==> config.mk <==
export PLATFORM = ihp-sg13g2
export DESIGN_NAME = button_conditioner
export DESIGN_NICKNAME = d
export VERILOG_FILES = /design/src/rtl/btn_pkg.sv /design/src/rtl/debounce_channel.sv /design/src/rtl/button_conditioner.sv
export SDC_FILE = /design/constraint.sdc
export NUM_CORES = 1
export LEC_CHECK = 0
export BUFFER_PORTS_ARGS = -buffer_cell sg13g2_buf_4
export CAP_MARGIN = 20
export CORE_MARGIN = 25
export CORE_UTILIZATION = 40
export CTS_BUF_LIST = sg13g2_buf_8
export DETAILED_ROUTE_END_ITERATION = 12
export PLACE_DENSITY_LB_ADDON = 0.1
export SYNTH_ARGS = -nofsm -noshare
export SYNTH_HDL_FRONTEND = slang
export SYNTH_SLANG_ARGS = --single-unit
==> constraint.sdc <==
create_clock -name clk -period 1.7 [get_ports clk]
set_clock_uncertainty 0.05 [all_clocks]
set_input_delay 0.255 -clock clk [delete_from_list [all_inputs] [get_ports clk]]
set_output_delay 0.255 -clock clk [all_outputs]
set_load 0.05 [all_outputs]
==> src/rtl/btn_pkg.sv <==
// Shared definitions for the push-button conditioning path.
//   btn_state_t : per-channel debounce FSM encoding
//   BTN_*       : channel index of each Basys3 button within the btn_* vectors
//   *_DEFAULT   : timing defaults for a 100 MHz clk
//   cnt_width() : counter width helper (never below one bit)
package btn_pkg;

  typedef enum logic [1:0] {
    IDLE_LOW     = 2'd0,
    CONFIRM_HIGH = 2'd1,
    IDLE_HIGH    = 2'd2,
    CONFIRM_LOW  = 2'd3
  } btn_state_t;

  localparam int BTN_C = 0;
  localparam int BTN_U = 1;
  localparam int BTN_L = 2;
  localparam int BTN_R = 3;
  localparam int BTN_D = 4;

  localparam int NBTN_DEFAULT            = 5;
  localparam int DEBOUNCE_CYCLES_DEFAULT = 1000000;   // 10 ms
  localparam int HOLD_CYCLES_DEFAULT     = 50000000;  // 500 ms
  localparam int REPEAT_CYCLES_DEFAULT   = 10000000;  // 100 ms

  // Width able to hold 0..n-1.
  function automatic int cnt_width(input int n);
    return (n > 2) ? $clog2(n) : 1;
  endfunction

endpackage

==> src/rtl/debounce_channel.sv <==
// One button channel: 2-flop synchroniser, debounce FSM, registered press
// pulse and write-1-to-clear sticky latch.
//
// Optional build macro: BTN_REPEAT_EN adds a hold counter that produces
// auto-repeat press pulses while the button stays on the high side.
//
// Ports:
//   clk        system clock
//   reset      synchronous, active-high reset
//   raw        asynchronous raw button pin
//   clr_sticky one-cycle clear strobe for sticky
//   level      debounced level
//   press      one-cycle pulse per accepted press (and per repeat)
//   sticky     set by press, cleared by clr_sticky; set wins
//
// state        | meaning
// -------------+----------------------------------------------------
// IDLE_LOW     | level accepted low, waiting for s2=1
// CONFIRM_HIGH | s2 high, counting stable samples before accepting 1
// IDLE_HIGH    | level accepted high, waiting for s2=0
// CONFIRM_LOW  | s2 low, counting stable samples before accepting 0
module debounce_channel
  import btn_pkg::*;
#(
  parameter int DEBOUNCE_CYCLES = DEBOUNCE_CYCLES_DEFAULT
`ifdef BTN_REPEAT_EN
  ,
  parameter int HOLD_CYCLES     = HOLD_CYCLES_DEFAULT,
  parameter int REPEAT_CYCLES   = REPEAT_CYCLES_DEFAULT
`endif
) (
  input  logic clk,
  input  logic reset,
  input  logic raw,
  input  logic clr_sticky,
  output logic level,
  output logic press,
  output logic sticky
);

  localparam int               CNT_W    = cnt_width(DEBOUNCE_CYCLES);
  localparam logic [CNT_W-1:0] CNT_LAST = CNT_W'(DEBOUNCE_CYCLES - 1);

  logic             s1, s2;
  btn_state_t       state, state_nxt;
  logic [CNT_W-1:0] cnt, cnt_nxt;
  logic             level_nxt;
  logic             rise;
  logic             press_nxt;
  logic             sticky_nxt;

  always_ff @(posedge clk) begin
    if (reset) begin
      s1 <= 1'b0;
      s2 <= 1'b0;
    end else begin
      s1 <= raw;
      s2 <= s1;
    end
  end

  always_ff @(posedge clk) begin
    if (reset) state <= IDLE_LOW;
    else       state <= state_nxt;
  end

  // The counter starts at 1 on entering a confirm state because the entry
  // sample itself already counts as the first stable sample.
  always_comb begin
    state_nxt = state;
    cnt_nxt   = cnt;
    level_nxt = level;
    rise      = 1'b0;
    case (state)
      IDLE_LOW: begin
        if (s2) begin
          state_nxt = CONFIRM_HIGH;
          cnt_nxt   = CNT_W'(1);
        end
      end
      CONFIRM_HIGH: begin
        if (!s2) begin
          state_nxt = IDLE_LOW;
          cnt_nxt   = '0;
        end else if (cnt == CNT_LAST) begin
          state_nxt = IDLE_HIGH;
          cnt_nxt   = '0;
          level_nxt = 1'b1;
          rise      = 1'b1;
        end else begin
          cnt_nxt = cnt + CNT_W'(1);
        end
      end
      IDLE_HIGH: begin
        if (!s2) begin
          state_nxt = CONFIRM_LOW;
          cnt_nxt   = CNT_W'(1);
        end
      end
      CONFIRM_LOW: begin
        if (s2) begin
          state_nxt = IDLE_HIGH;
          cnt_nxt   = '0;
        end else if (cnt == CNT_LAST) begin
          state_nxt = IDLE_LOW;
          cnt_nxt   = '0;
          level_nxt = 1'b0;
        end else begin
          cnt_nxt = cnt + CNT_W'(1);
        end
      end
      default: begin
        state_nxt = IDLE_LOW;
        cnt_nxt   = '0;
        level_nxt = 1'b0;
      end
    endcase
  end

`ifdef BTN_REPEAT_EN
  localparam int HOLD_MAX = (HOLD_CYCLES > REPEAT_CYCLES) ? HOLD_CYCLES : REPEAT_CYCLES;
  localparam int HOLD_W   = cnt_width(HOLD_MAX);
  localparam logic [HOLD_W-1:0] HOLD_LAST = HOLD_W'(HOLD_CYCLES - 1);
  localparam logic [HOLD_W-1:0] REP_LAST  = HOLD_W'(REPEAT_CYCLES - 1);

  logic [HOLD_W-1:0] hold_cnt, hold_nxt;
  logic              repeating, repeating_nxt;
  logic              rpt_fire;
  logic              high_now, high_next;

  // The entry edge into IDLE_HIGH is not counted, so the first repeat lands
  // exactly HOLD_CYCLES after the level rise. Repeats continue through
  // CONFIRM_LOW since the release is not yet accepted there.
  assign high_now  = (state == IDLE_HIGH) || (state == CONFIRM_LOW);
  assign high_next = (state_nxt == IDLE_HIGH) || (state_nxt == CONFIRM_LOW);

  always_comb begin
    hold_nxt      = '0;
    repeating_nxt = 1'b0;
    rpt_fire      = 1'b0;
    if (high_now && high_next) begin
      repeating_nxt = repeating;
      if (!repeating && hold_cnt == HOLD_LAST) begin
        rpt_fire      = 1'b1;
        repeating_nxt = 1'b1;
      end else if (repeating && hold_cnt == REP_LAST) begin
        rpt_fire = 1'b1;
      end else begin
        hold_nxt = hold_cnt + HOLD_W'(1);
      end
    end
  end

  always_ff @(posedge clk) begin
    if (reset) begin
      hold_cnt  <= '0;
      repeating <= 1'b0;
    end else begin
      hold_cnt  <= hold_nxt;
      repeating <= repeating_nxt;
    end
  end

  assign press_nxt = rise | rpt_fire;
`else
  assign press_nxt = rise;
`endif

  // A press on the same edge as a clear keeps the latch set.
  assign sticky_nxt = press_nxt | (sticky & ~clr_sticky);

  always_ff @(posedge clk) begin
    if (reset) begin
      cnt    <= '0;
      level  <= 1'b0;
      press  <= 1'b0;
      sticky <= 1'b0;
    end else begin
      cnt    <= cnt_nxt;
      level  <= level_nxt;
      press  <= press_nxt;
      sticky <= sticky_nxt;
    end
  end

endmodule

==> src/rtl/button_conditioner.sv <==
// Conditions the raw Basys3 push-buttons (bit order C,U,L,R,D) for the MMIO
// block: each bit is handled by an independent debounce_channel.
//
// Optional build macro: BTN_REPEAT_EN enables hold-to-repeat press pulses;
// HOLD_CYCLES and REPEAT_CYCLES only take effect when it is defined.
//
// Ports:
//   clk        system clock (single domain)
//   reset      synchronous, active-high reset
//   btn_raw    [NBTN] asynchronous raw button pins
//   clr_sticky [NBTN] write-1-to-clear strobe for btn_sticky
//   btn_level  [NBTN] debounced level
//   btn_press  [NBTN] registered one-cycle press pulse
//   btn_sticky [NBTN] pressed since last clear
module button_conditioner
  import btn_pkg::*;
#(
  parameter int NBTN            = NBTN_DEFAULT,
  parameter int DEBOUNCE_CYCLES = DEBOUNCE_CYCLES_DEFAULT,
  parameter int HOLD_CYCLES     = HOLD_CYCLES_DEFAULT,
  parameter int REPEAT_CYCLES   = REPEAT_CYCLES_DEFAULT
) (
  input  logic            clk,
  input  logic            reset,
  input  logic [NBTN-1:0] btn_raw,
  input  logic [NBTN-1:0] clr_sticky,
  output logic [NBTN-1:0] btn_level,
  output logic [NBTN-1:0] btn_press,
  output logic [NBTN-1:0] btn_sticky
);

  // The confirm counter relies on at least two stable samples.
  if (NBTN < 1 || DEBOUNCE_CYCLES < 2 || HOLD_CYCLES < 1 || REPEAT_CYCLES < 1) begin : g_bad_cfg
    $error("button_conditioner: illegal parameter values");
  end

  for (genvar i = 0; i < NBTN; i++) begin : g_ch
    debounce_channel #(
      .DEBOUNCE_CYCLES (DEBOUNCE_CYCLES)
`ifdef BTN_REPEAT_EN
      ,
      .HOLD_CYCLES     (HOLD_CYCLES),
      .REPEAT_CYCLES   (REPEAT_CYCLES)
`endif
    ) u_ch (
      .clk        (clk),
      .reset      (reset),
      .raw        (btn_raw[i]),
      .clr_sticky (clr_sticky[i]),
      .level      (btn_level[i]),
      .press      (btn_press[i]),
      .sticky     (btn_sticky[i])
    );
  end

endmodule

==> results of run 1 <==
==> Yosys cell counts <==
| cell | instances |
|---|---|
| xnor2_1 | 12 |
| and3_1 | 13 |
| o21ai_1 | 53 |
| nor2b_1 | 34 |
| tiehi | 1 |
| buf_2 | 28 |
| or2_1 | 11 |
| nand2b_1 | 20 |
| and2_1 | 31 |
| a221oi_1 | 2 |
| nor2_1 | 107 |
| buf_1 | 66 |
| xor2_1 | 21 |
| nand3b_1 | 14 |
| buf_8 | 6 |
| and4_1 | 10 |
| a21oi_1 | 62 |
| nor4_2 | 5 |
| dfrbpq_1 | 135 |
| or3_1 | 3 |
| buf_4 | 9 |
| nor3_1 | 22 |
| buf_16 | 1 |
| or3_2 | 1 |
| nor3_2 | 4 |
| a21o_1 | 6 |
| nand2_2 | 2 |
| a22oi_1 | 19 |
| or4_1 | 9 |
| or4_2 | 1 |
| nand3_1 | 62 |
| mux2_1 | 1 |
| and3_2 | 1 |
| inv_1 | 41 |
| nand2_1 | 59 |
| nor2_2 | 1 |
| nor4_1 | 14 |
| nand4_1 | 87 |
==> metrics by stage <==
step / instance area [um2] / power, mW
5_1_grt: 16700 / 8.18
3_3_place_gp: 15500 / 4.77
6_report: 16700 / 7.90
4_1_cts: 16700 / 7.98
3_5_place_dp: 15500 / 4.77
2_1_floorplan: 15600 / 4.68
==> sequential cells by signal (all words and copies together), names as in the netlist <==
name / flops
g_ch.u_ch.press: 5
g_ch.u_ch.level: 5
g_ch.u_ch.state: 10
g_ch.u_ch.s2: 5
g_ch.u_ch.s1: 5
g_ch.u_ch.sticky: 5
g_ch.u_ch.cnt: 100
==> area by class of cell <==
class	instances	area [um2]
multi-input combinational	687	6700
clock buffer	49	1160
timing repair buffer	101	954
clock inverter	7	38.1
sequential	135	6610
inverter	41	223
tie	135	980
fill	2187	19300
==> metal layers <==
layer	wire (um)	vias up	track usage, %
Metal3	11200	74	9.70
Metal1	-	3703	-
Metal4	377	0	0.0674
Metal2	12500	3013	13.4
Metal5	0	-	0
==> cells in the final DEF (no fill, tap or decap), drive strengths merged <==
cell | synthesis | layout
xor2 | 21 | 21
and2 | 31 | 31
and3 | 14 | 14
nand3b | 14 | 14
o21ai | 53 | 53
nor2b | 34 | 34
or2 | 11 | 11
or4 | 10 | 10
nor4 | 19 | 19
and4 | 10 | 10
dfrbpq | 135 | 135
nand2 | 61 | 61
a221oi | 2 | 2
or3 | 4 | 4
nand2b | 20 | 20
nand3 | 62 | 62
nor2 | 108 | 108
a22oi | 19 | 19
buf | 110 | 150
inv | 41 | 48
mux2 | 1 | 1
a21oi | 62 | 62
tiehi | 1 | 135
xnor2 | 12 | 12
a21o | 6 | 6
nor3 | 26 | 26
nand4 | 87 | 87
==> how the worst max path moves through the flow <==
stage | start | endpoint | slack (ns) | cells past startpoint
finish | g_ch[3].u_ch.cnt[1] | g_ch[3].u_ch.cnt[19] | 0.22 | 7
global route | g_ch[0].u_ch.cnt[0] | g_ch[0].u_ch.sticky | 0.08 | 5
floorplan | g_ch[0].u_ch.cnt[0] | g_ch[0].u_ch.sticky | 0.39 | 7
detailed placement | g_ch[3].u_ch.cnt[1] | g_ch[3].u_ch.cnt[19] | 0.23 | 7
CTS | g_ch[0].u_ch.cnt[0] | g_ch[0].u_ch.sticky | 0.22 | 5
global placement | g_ch[0].u_ch.cnt[0] | g_ch[0].u_ch.sticky | 0.26 | 5
==> worst reg2reg max path, delay by kind of cell (launching register included) <==
kind / cells / stage delay, ns
buf+inv: 2 / 0.34
simple gates: 5 / 0.74
flops: 1 / 0.23
==> logic make-up (layout without fill, tap and decap cells) <==
family | Yosys count | in the layout | share of synthesized area [%]
simple gates | 511 | 511 | 33.2
buf+inv | 151 | 198 | 8.73
compound gates | 142 | 142 | 9.28
flops | 135 | 135 | 45.3
xor+xnor | 33 | 33 | 3.28
other cells | 1 | 135 | 0.0497
mux | 1 | 1 | 0.124
==> power by group through the flow <==
stage,clock (mW),sequential (mW),combinational (mW)
finish,3.17,4.42,0.321
global route,3.40,4.42,0.360
CTS,3.24,4.42,0.324
detailed placement,0,4.45,0.323
global placement,0,4.45,0.325
floorplan,0,4.43,0.254
==> out/results.ini, run 1 <==
[routing]
drc = 0
wirelength_um = 24100
avgRoutedWirePerCell_um = 20.9
dr.pass1.iters = 4
drt_iter0_markers = 244
vias_per_cell = 5.88
num_vias = 6790
antenna_left = 0

[floorplan]
nWellTaps = 0
ios = 27
start_util_pct = 40.6
coreArea_um2 = 35900
rows = 50
die_h_um = 241
dieArea_um2 = 58100
die_width_um = 241

[timing]
tns_ns = 0
finalHoldViolations = 0
max_freq_mhz = 673
post-route-period-util_pct = 87.4
drv_slew = 0
setup_violations = 0
drv_fanout = 1
worstMarginPinSlew_ns = 0.351
hold-worst-slack_ns = 0.0543
rsz0062_at_grt = false
fin_crit_ns = 1.48
timing.final.ws_setup_ns = 0.215
maxSlewHeadroom_pct = 86.0

[setup_path]
path_cells = and4_1, and3_1, nand4_1, buf_1, buf_1, nand4_1, nand4_1
timing.critical_path.max_delay_family = simple AND/OR/NAND/NOR gates
path_common_cell = nand4_1
path_class = reg -> reg
r2r_slack_ns = 0.22
worst-r2r-cell-count = 7
slowest_delay_ns = 0.25
critPathMaxFanout = 8
crit_required_ns = 1.82
worst_setup_path_start_kind = flop
arrival_ns = 1.60
r2r_start = g_ch[3].u_ch.cnt[1]
crit_buf_inv = 2
reg2reg_to = g_ch[3].u_ch.cnt[19]
crit_slowest_cell = and4_1
cp-end-kind = flop

[flow_run]
maxCapViolCount = 0

[global_route]
grt_pass1_vias = 7008
grt_first_pass_wirelength_um = 40400
grt_max_degree = 17
antenna_found_initial = 0
grtUsageTotal_pct = 5.69
grt_overflow_total = 0

[clock_tree]
cts_resized = 0
cts_hold_buf = 0
cts_setup_buffers = 0
clockBufferDepth = 3
cts_tree = built
cts.clk_slew.worst_paths_ns = 0.03
root_buffer = buf_8
clk_latency_ns = 0.30
cts_made_buffers = 49
cts_sinks = 135
htree_levels = 5

[yosys]
syn_inst = 974
ys_seq_elements = 135
yosysTopAreaCellShare_pct = 45.3
ys_seq_area_share_pct = 45.3
synthTopCellsByArea = dfrbpq_1, nand4_1, nor2_1
yosysWarnings = 1
ys_types = 38
netlist_area_um2 = 14600
syn_avg_cell_area_um2 = 15.0
synth.largest_area_cell = dfrbpq_1

[place]
io_buffers = 26
dpl_worst_slack_ns = 0.234
place.gp.congestion = 0.471
dp_hpwl_um = 17900
place_inst = 1099

[layout]
syn2layout_area_growth_pct = 14.2
fin_cells = 1155
fin_nets = 1162
diodes = 0
final_core_util_pct = 46.4
drive_gt1_share_pct = 8.40

[outcome]
outcome = finished with violations
violations = fanout limit

[power]
p_leak_nw = 1270
internal_power_mw = 6.60
combPwrFrac_pct = 4.1
power_density_nw_per_um2 = 474
max-vdd-ir-drop_mv = 6.85
p_seq_share_pct = 55.9
swShare_pct = 16.4
switching_power_mw = 1.30
clock_power_share_pct = 40.1

[worst_hold_path]
hold_path_depth = 2
worstHoldEndpoint = g_ch[1].u_ch.s1
min_from = btn_raw[1]
hold_class = in -> reg

Power figures use the tool's default switching activity.
==> run 2: changes to the inputs <==
--- a/config.mk
+++ b/config.mk
@@ -7,6 +7,8 @@
 export LEC_CHECK = 0
 export BUFFER_PORTS_ARGS = -buffer_cell sg13g2_buf_4
 export CAP_MARGIN = 20
+export CELL_PAD_IN_SITES_DETAIL_PLACEMENT = 0
+export CELL_PAD_IN_SITES_GLOBAL_PLACEMENT = 1
 export CORE_MARGIN = 25
 export CORE_UTILIZATION = 40
 export CTS_BUF_LIST = sg13g2_buf_8
==> run 2 against run 1 <==
Effect of this change: the run still ends with fanout limit unresolved; combinational power increased by 2%; global-route usage increased by 0.20 points; first-iteration DRC count increased by 59%; sequential share of layout area decreased by 0.060 points; worst setup slack got worse by 0.063 ns; critical path depth decreased by 1; flip-flop and latch count unchanged; critical endpoint is now g_ch[0].u_ch.cnt[14]; largest power group unchanged.
==> out/results.ini, run 2 (synthesis gave the netlist of run 1 again) <==
[floorplan]
die_width_um = 241  ; unchanged
start_util_pct = 40.6  ; unchanged
die_h_um = 241  ; unchanged
dieArea_um2 = 58100  ; unchanged
rows = 50  ; unchanged
ios = 27  ; unchanged
coreArea_um2 = 35900  ; unchanged
nWellTaps = 0  ; unchanged

[setup_path]
worst_setup_path_start_kind = flop
cp-end-kind = flop
critPathMaxFanout = 8  ; unchanged
crit_required_ns = 1.83  ; about the same
crit_slowest_cell = nor4_2
arrival_ns = 1.68  ; +0.08 ns
path_cells = nand4_1, nor4_2, buf_1, nand4_1, nand3b_1, nand3_1
path_class = reg -> reg
worst-r2r-cell-count = 6  ; -1
timing.critical_path.max_delay_family = simple AND/OR/NAND/NOR gates
path_common_cell = nand4_1
reg2reg_to = g_ch[0].u_ch.cnt[14]
crit_buf_inv = 1  ; -1
slowest_delay_ns = 0.36  ; +0.11 ns
r2r_start = g_ch[0].u_ch.cnt[0]
r2r_slack_ns = 0.15  ; -0.06 ns

[outcome]
outcome = finished with violations
violations = fanout limit

[power]
power_density_nw_per_um2 = 474  ; about the same
p_leak_nw = 1260  ; -0.13%
max-vdd-ir-drop_mv = 8.69  ; +27%

[routing]
vias_per_cell = 5.91  ; +0.56%
wl_metal3_um = 11400  ; +2.0%
wirelength_um = 24900  ; +3.3%
antenna_left = 0  ; unchanged
num_vias = 6834  ; +0.65%
avgRoutedWirePerCell_um = 21.6  ; +3.2%
wl_metal2_um = 13000  ; +3.4%
wl_metal4_um = 531  ; +41%
drt_iter0_markers = 389  ; +59%
drc = 0  ; unchanged
dr.pass1.iters = 4  ; unchanged

[timing]
setup_violations = 0  ; unchanged
max_freq_mhz = 646  ; -4.1%
drv_slew = 0  ; unchanged
tns_ns = 0  ; unchanged
fin_crit_ns = 1.55  ; +0.0629 ns
finalHoldViolations = 0  ; unchanged
rsz0062_at_grt = false
worstMarginPinSlew_ns = 0.357  ; +0.00601 ns
maxSlewHeadroom_pct = 85.8  ; -0.24 points
post-route-period-util_pct = 91.1  ; +3.7 points
drv_fanout = 1  ; unchanged

[place]
dp_hpwl_um = 18400  ; +2.7%
dpl_cell_area_um2 = 15500  ; +0.16%
place.gp.congestion = 0.467  ; -0.87%
io_buffers = 26  ; unchanged

[worst_hold_path]
worstHoldEndpoint = g_ch[3].u_ch.s1
hold_class = in -> reg
hold_path_depth = 2  ; unchanged
min_from = btn_raw[3]

[clock_tree]
cts_setup_buffers = 0  ; unchanged
root_buffer = buf_8
cts_hold_buf = 0  ; unchanged
htree_levels = 5  ; unchanged
cts_made_buffers = 49  ; unchanged
cts_resized = 0  ; unchanged
clk_latency_ns = 0.30  ; about the same
cts_sinks = 135  ; unchanged
cts.clk_slew.worst_paths_ns = 0.03  ; about the same
clockBufferDepth = 3  ; unchanged
cts_tree = built

[layout]
regMostFlops = g_ch.u_ch.cnt
syn2layout_area_growth_pct = 14.4
fillers = 2206  ; +0.87%
fin_nets = 1163  ; +0.086%
diodes = 0  ; unchanged
final_cell_mix = dfrbpq_1, tiehi, nor2_1, nand4_1, buf_1
design_area_um2 = 16700  ; +0.15%
reg.largest.list = g_ch.u_ch.cnt x100, g_ch.u_ch.state x10
largest_reg_flops = 100  ; unchanged
drive_gt1_share_pct = 8.56  ; +0.17 points

[global_route]
grt_max_degree = 17  ; unchanged
grtUsageTotal_pct = 5.89  ; +0.20 points
grt_first_pass_wirelength_um = 41200  ; +2.1%
antenna_found_initial = 0  ; unchanged
grt_overflow_total = 0  ; unchanged
grt_pass1_vias = 6973  ; -0.50%

[flow_run]
maxCapViolCount = 0  ; unchanged

## run 2: routing by layer
layer | part of all wire [%] | up-vias | track usage, %
Metal3 | 46 | 102 | 9.87
Metal1 | - | 3695 | -
Metal4 | 2.1 | 0 | 0
Metal2 | 52 | 3037 | 14.1
Metal5 | 0 | - | 0
## run 2: cell type report
type	count	area, um2	area share, %
Timing Repair Buffer	102	980	5.87
Clock buffer	49	1160	6.93
Tie cell	135	980	5.87
Clock inverter	7	38.1	0.228
Sequential cell	135	6610	39.6
Multi-Input combinational cell	687	6700	40.1
Inverter	41	223	1.34
## run 2: how the worst max path moves through the flow
stage / slack [ns] / start / to / cells after the start
final: 0.15 / g_ch[0].u_ch.cnt[0] / g_ch[0].u_ch.cnt[14] / 6
after global routing: 0.03 / g_ch[0].u_ch.cnt[0] / g_ch[0].u_ch.cnt[14] / 7
after CTS: 0.16 / g_ch[0].u_ch.cnt[0] / g_ch[0].u_ch.cnt[14] / 6
after detailed placement: 0.18 / g_ch[0].u_ch.cnt[0] / g_ch[0].u_ch.cnt[14] / 6
after global placement: 0.18 / g_ch[0].u_ch.cnt[0] / g_ch[0].u_ch.cnt[14] / 6
after floorplan: 0.39 / g_ch[0].u_ch.cnt[0] / g_ch[0].u_ch.sticky / 7
## run 2: stage by stage
stage | worst slack, ns | power (mW) | std cells | util, % | hold slack, ns
3_3_place_gp | 0.181 | 4.78 | 1100 | 43.1 | 0.197
2_1_floorplan | 0.393 | 4.68 | 1108 | - | 0.196
5_1_grt | 0.0268 | 8.21 | 1156 | 46.4 | 0.0211
4_1_cts | 0.164 | 7.99 | 1156 | 46.4 | 0.0303
3_5_place_dp | 0.177 | 4.78 | 1100 | 43.1 | 0.199
6_report | 0.152 | 7.92 | 1156 | 46.4 | 0.0518
## run 2: power by group
part	switching [mW]	internal (mW)	total [mW]
logic	0.213	0.113	0.326
clock network	1.06	2.12	3.18
registers	0.0383	4.38	4.42
==> run 3: changes to the inputs <==
--- a/config.mk
+++ b/config.mk
@@ -14,6 +14,7 @@
 export CTS_BUF_LIST = sg13g2_buf_8
 export DETAILED_ROUTE_END_ITERATION = 12
 export PLACE_DENSITY_LB_ADDON = 0.1
+export SETUP_SLACK_MARGIN = 0.5
 export SYNTH_ARGS = -nofsm -noshare
 export SYNTH_HDL_FRONTEND = slang
 export SYNTH_SLANG_ARGS = --single-unit
==> run 3 against run 2 <==
Effect of this change: the flow still finishes with violations (fanout limit); critical path depth is 2 higher; sequential share of layout area is 4.5 points lower; combinational power is 12% higher; cell count is 16% higher; sequential power hardly changed; first-iteration DRC count is 4.6% lower; non-clock buffer count is 181 higher; utilization is 6.9 points higher; critical endpoint is now g_ch[1].u_ch.cnt[14]; largest cell class unchanged.
==> out/results.ini, run 3 (synthesis gave the netlist of run 1 again) <==
[outcome]
outcome = finished with violations
violations = fanout limit

[setup_path]
arrival_ns = 1.37  ; -0.31 ns
crit_slowest_cell = dfrbpq_2
slowest_delay_ns = 0.20  ; -0.16 ns
worst_setup_path_start_kind = flop
path_cells = nand4_1, buf_4, buf_8, nor3_2, buf_1, and3_1, nand4_1, nand3_1
r2r_start = g_ch[1].u_ch.cnt[0]
path_class = reg -> reg
critPathMaxFanout = 6  ; -2
path_common_cell = nand4_1
worst-r2r-cell-count = 8  ; +2
cp-end-kind = flop
startpoint = g_ch[1].u_ch.cnt[0]
crit_required_ns = 1.83  ; about the same
r2r_slack_ns = 0.46  ; +0.31 ns
reg2reg_to = g_ch[1].u_ch.cnt[14]

[timing]
tns_ns = 0  ; unchanged
timing.final.ws_setup_ns = 0.460  ; +0.308 ns
fin_crit_ns = 1.24  ; -0.308 ns
setup_violations = 0  ; unchanged
drv_fanout = 1  ; unchanged
worstMarginPinSlew_ns = 0.217  ; -0.140 ns
post-route-period-util_pct = 72.9  ; -18 points
drv_slew = 0  ; unchanged
max_freq_mhz = 807  ; +25%
maxSlewHeadroom_pct = 91.3  ; +5.6 points
finalHoldViolations = 0  ; unchanged
rsz0062_at_grt = true
hold-worst-slack_ns = 0.0553  ; +0.00346 ns

[clock_tree]
cts_tree = built
clockBufferDepth = 3  ; unchanged
cts_made_buffers = 49  ; unchanged
cts.clk_slew.worst_paths_ns = 0.03  ; about the same
htree_levels = 5  ; unchanged
root_buffer = buf_8
clk_latency_ns = 0.30  ; about the same
cts_sinks = 135  ; unchanged
cts_hold_buf = 0  ; unchanged

[global_route]
grt_overflow_total = 0  ; unchanged
grt_first_pass_wirelength_um = 43600  ; +5.8%
antenna_found_initial = 0  ; unchanged
grtUsageTotal_pct = 6.15  ; +0.26 points
grt_pass1_vias = 7385  ; +5.9%
grt_max_degree = 17  ; unchanged

[layout]
fillers = 2103  ; -4.7%
final_cell_mix = buf_1, tiehi, nor2_1, nand4_1, buf_8
fin_nets = 1344  ; +16%
layout_commonest_cell = buf_1
drive_gt1_share_pct = 23.6  ; +15 points
syn2layout_area_growth_pct = 31.3
reg.largest.list = g_ch.u_ch.cnt x100, g_ch.u_ch.state x10
largest_reg_flops = 100  ; unchanged
design_area_um2 = 19200  ; +15%
regArea_um2 = 6730  ; +1.8%
fin_cells = 1337  ; +16%
regMostFlops = g_ch.u_ch.cnt
diodes = 0  ; unchanged
multi_input_area_um2 = 7080  ; +5.7%

[floorplan]
ios = 27  ; unchanged
die_h_um = 241  ; unchanged
nWellTaps = 0  ; unchanged
start_util_pct = 40.6  ; unchanged
dieArea_um2 = 58100  ; unchanged
coreArea_um2 = 35900  ; unchanged
rows = 50  ; unchanged
die_width_um = 241  ; unchanged

[power]
max-vdd-ir-drop_mv = 10.5  ; +20%
power_density_nw_per_um2 = 415  ; -12%
p_leak_nw = 1140  ; -9.4%

[worst_hold_path]
min_from = btn_raw[1]
worstHoldEndpoint = g_ch[1].u_ch.s1
hold_path_depth = 2  ; unchanged
hold_class = in -> reg

[routing]
avgRoutedWirePerCell_um = 20.7  ; -3.8%
antenna_left = 0  ; unchanged
wirelength_um = 27700  ; +11%
drc = 0  ; unchanged
drt_iter0_markers = 371  ; -4.6%
num_vias = 7499  ; +9.7%
dr.pass1.iters = 4  ; unchanged
vias_per_cell = 5.61  ; -5.1%

[place]
io_buffers = 26  ; unchanged
place.gp.congestion = 0.485  ; +3.7%
place_inst = 1096  ; -0.36%
dp_hpwl_um = 18400  ; +0.31%
dpl_worst_slack_ns = 0.201  ; +0.0237 ns
dpl_cell_area_um2 = 15500  ; -0.27%

[flow_run]
maxCapViolCount = 0  ; unchanged

run 3: how the worst max path moves through the flow:
stage | to
finish | g_ch[1].u_ch.cnt[14]
floorplan | g_ch[3].u_ch.sticky
detailed placement | g_ch[0].u_ch.cnt[16]
global placement | g_ch[0].u_ch.cnt[14]
CTS | g_ch[0].u_ch.cnt[19]
global route | g_ch[0].u_ch.sticky
run 3: repair_timing:
| item | CTS | global route |
|---|---|---|
| endpoints found under the setup margin | 106 | 107 |
| pin swaps | 55 | 120 |
| setup buffers | 98 | 87 |
| resized for setup | 84 | 131 |
run 3: power breakdown:
part / internal (mW) / switching [mW]
clock: 2.12 / 1.05
sequential: 4.39 / 0.0355
combinational: 0.138 / 0.228
total: 6.64 / 1.31
run 3: area by class of cell:
type	instances	share of cell area (%)
inverter	41	1.16
tie	135	5.11
clock inverter	7	0.199
multi-input combinational	687	37.0
clock buffer	49	6.03
sequential	135	35.1
timing repair buffer	283	15.4
run 3: per-stage QoR:
stage	total power [mW]	utilization, %
floorplan	4.68	-
global placement	4.78	43.0
detailed placement	4.77	43.0
CTS	8.00	49.6
global route	8.24	53.3
finish	7.96	53.3
run 3: critical path, delay by kind of cell, from the launching register on:
kind                   cells  cell delay [ns]
buffers and inverters      3             0.31
DFF                        1             0.20
and+or+nand+nor            5             0.57
run 3: metal layers:
layer   track usage (%)  wire length [um]  up-vias
Metal2             15.0             15200     3324
Metal3             10.1             12000       99
Metal5                0                 0        -
Metal4           0.0299               477        0
Metal1                -                 -     4076
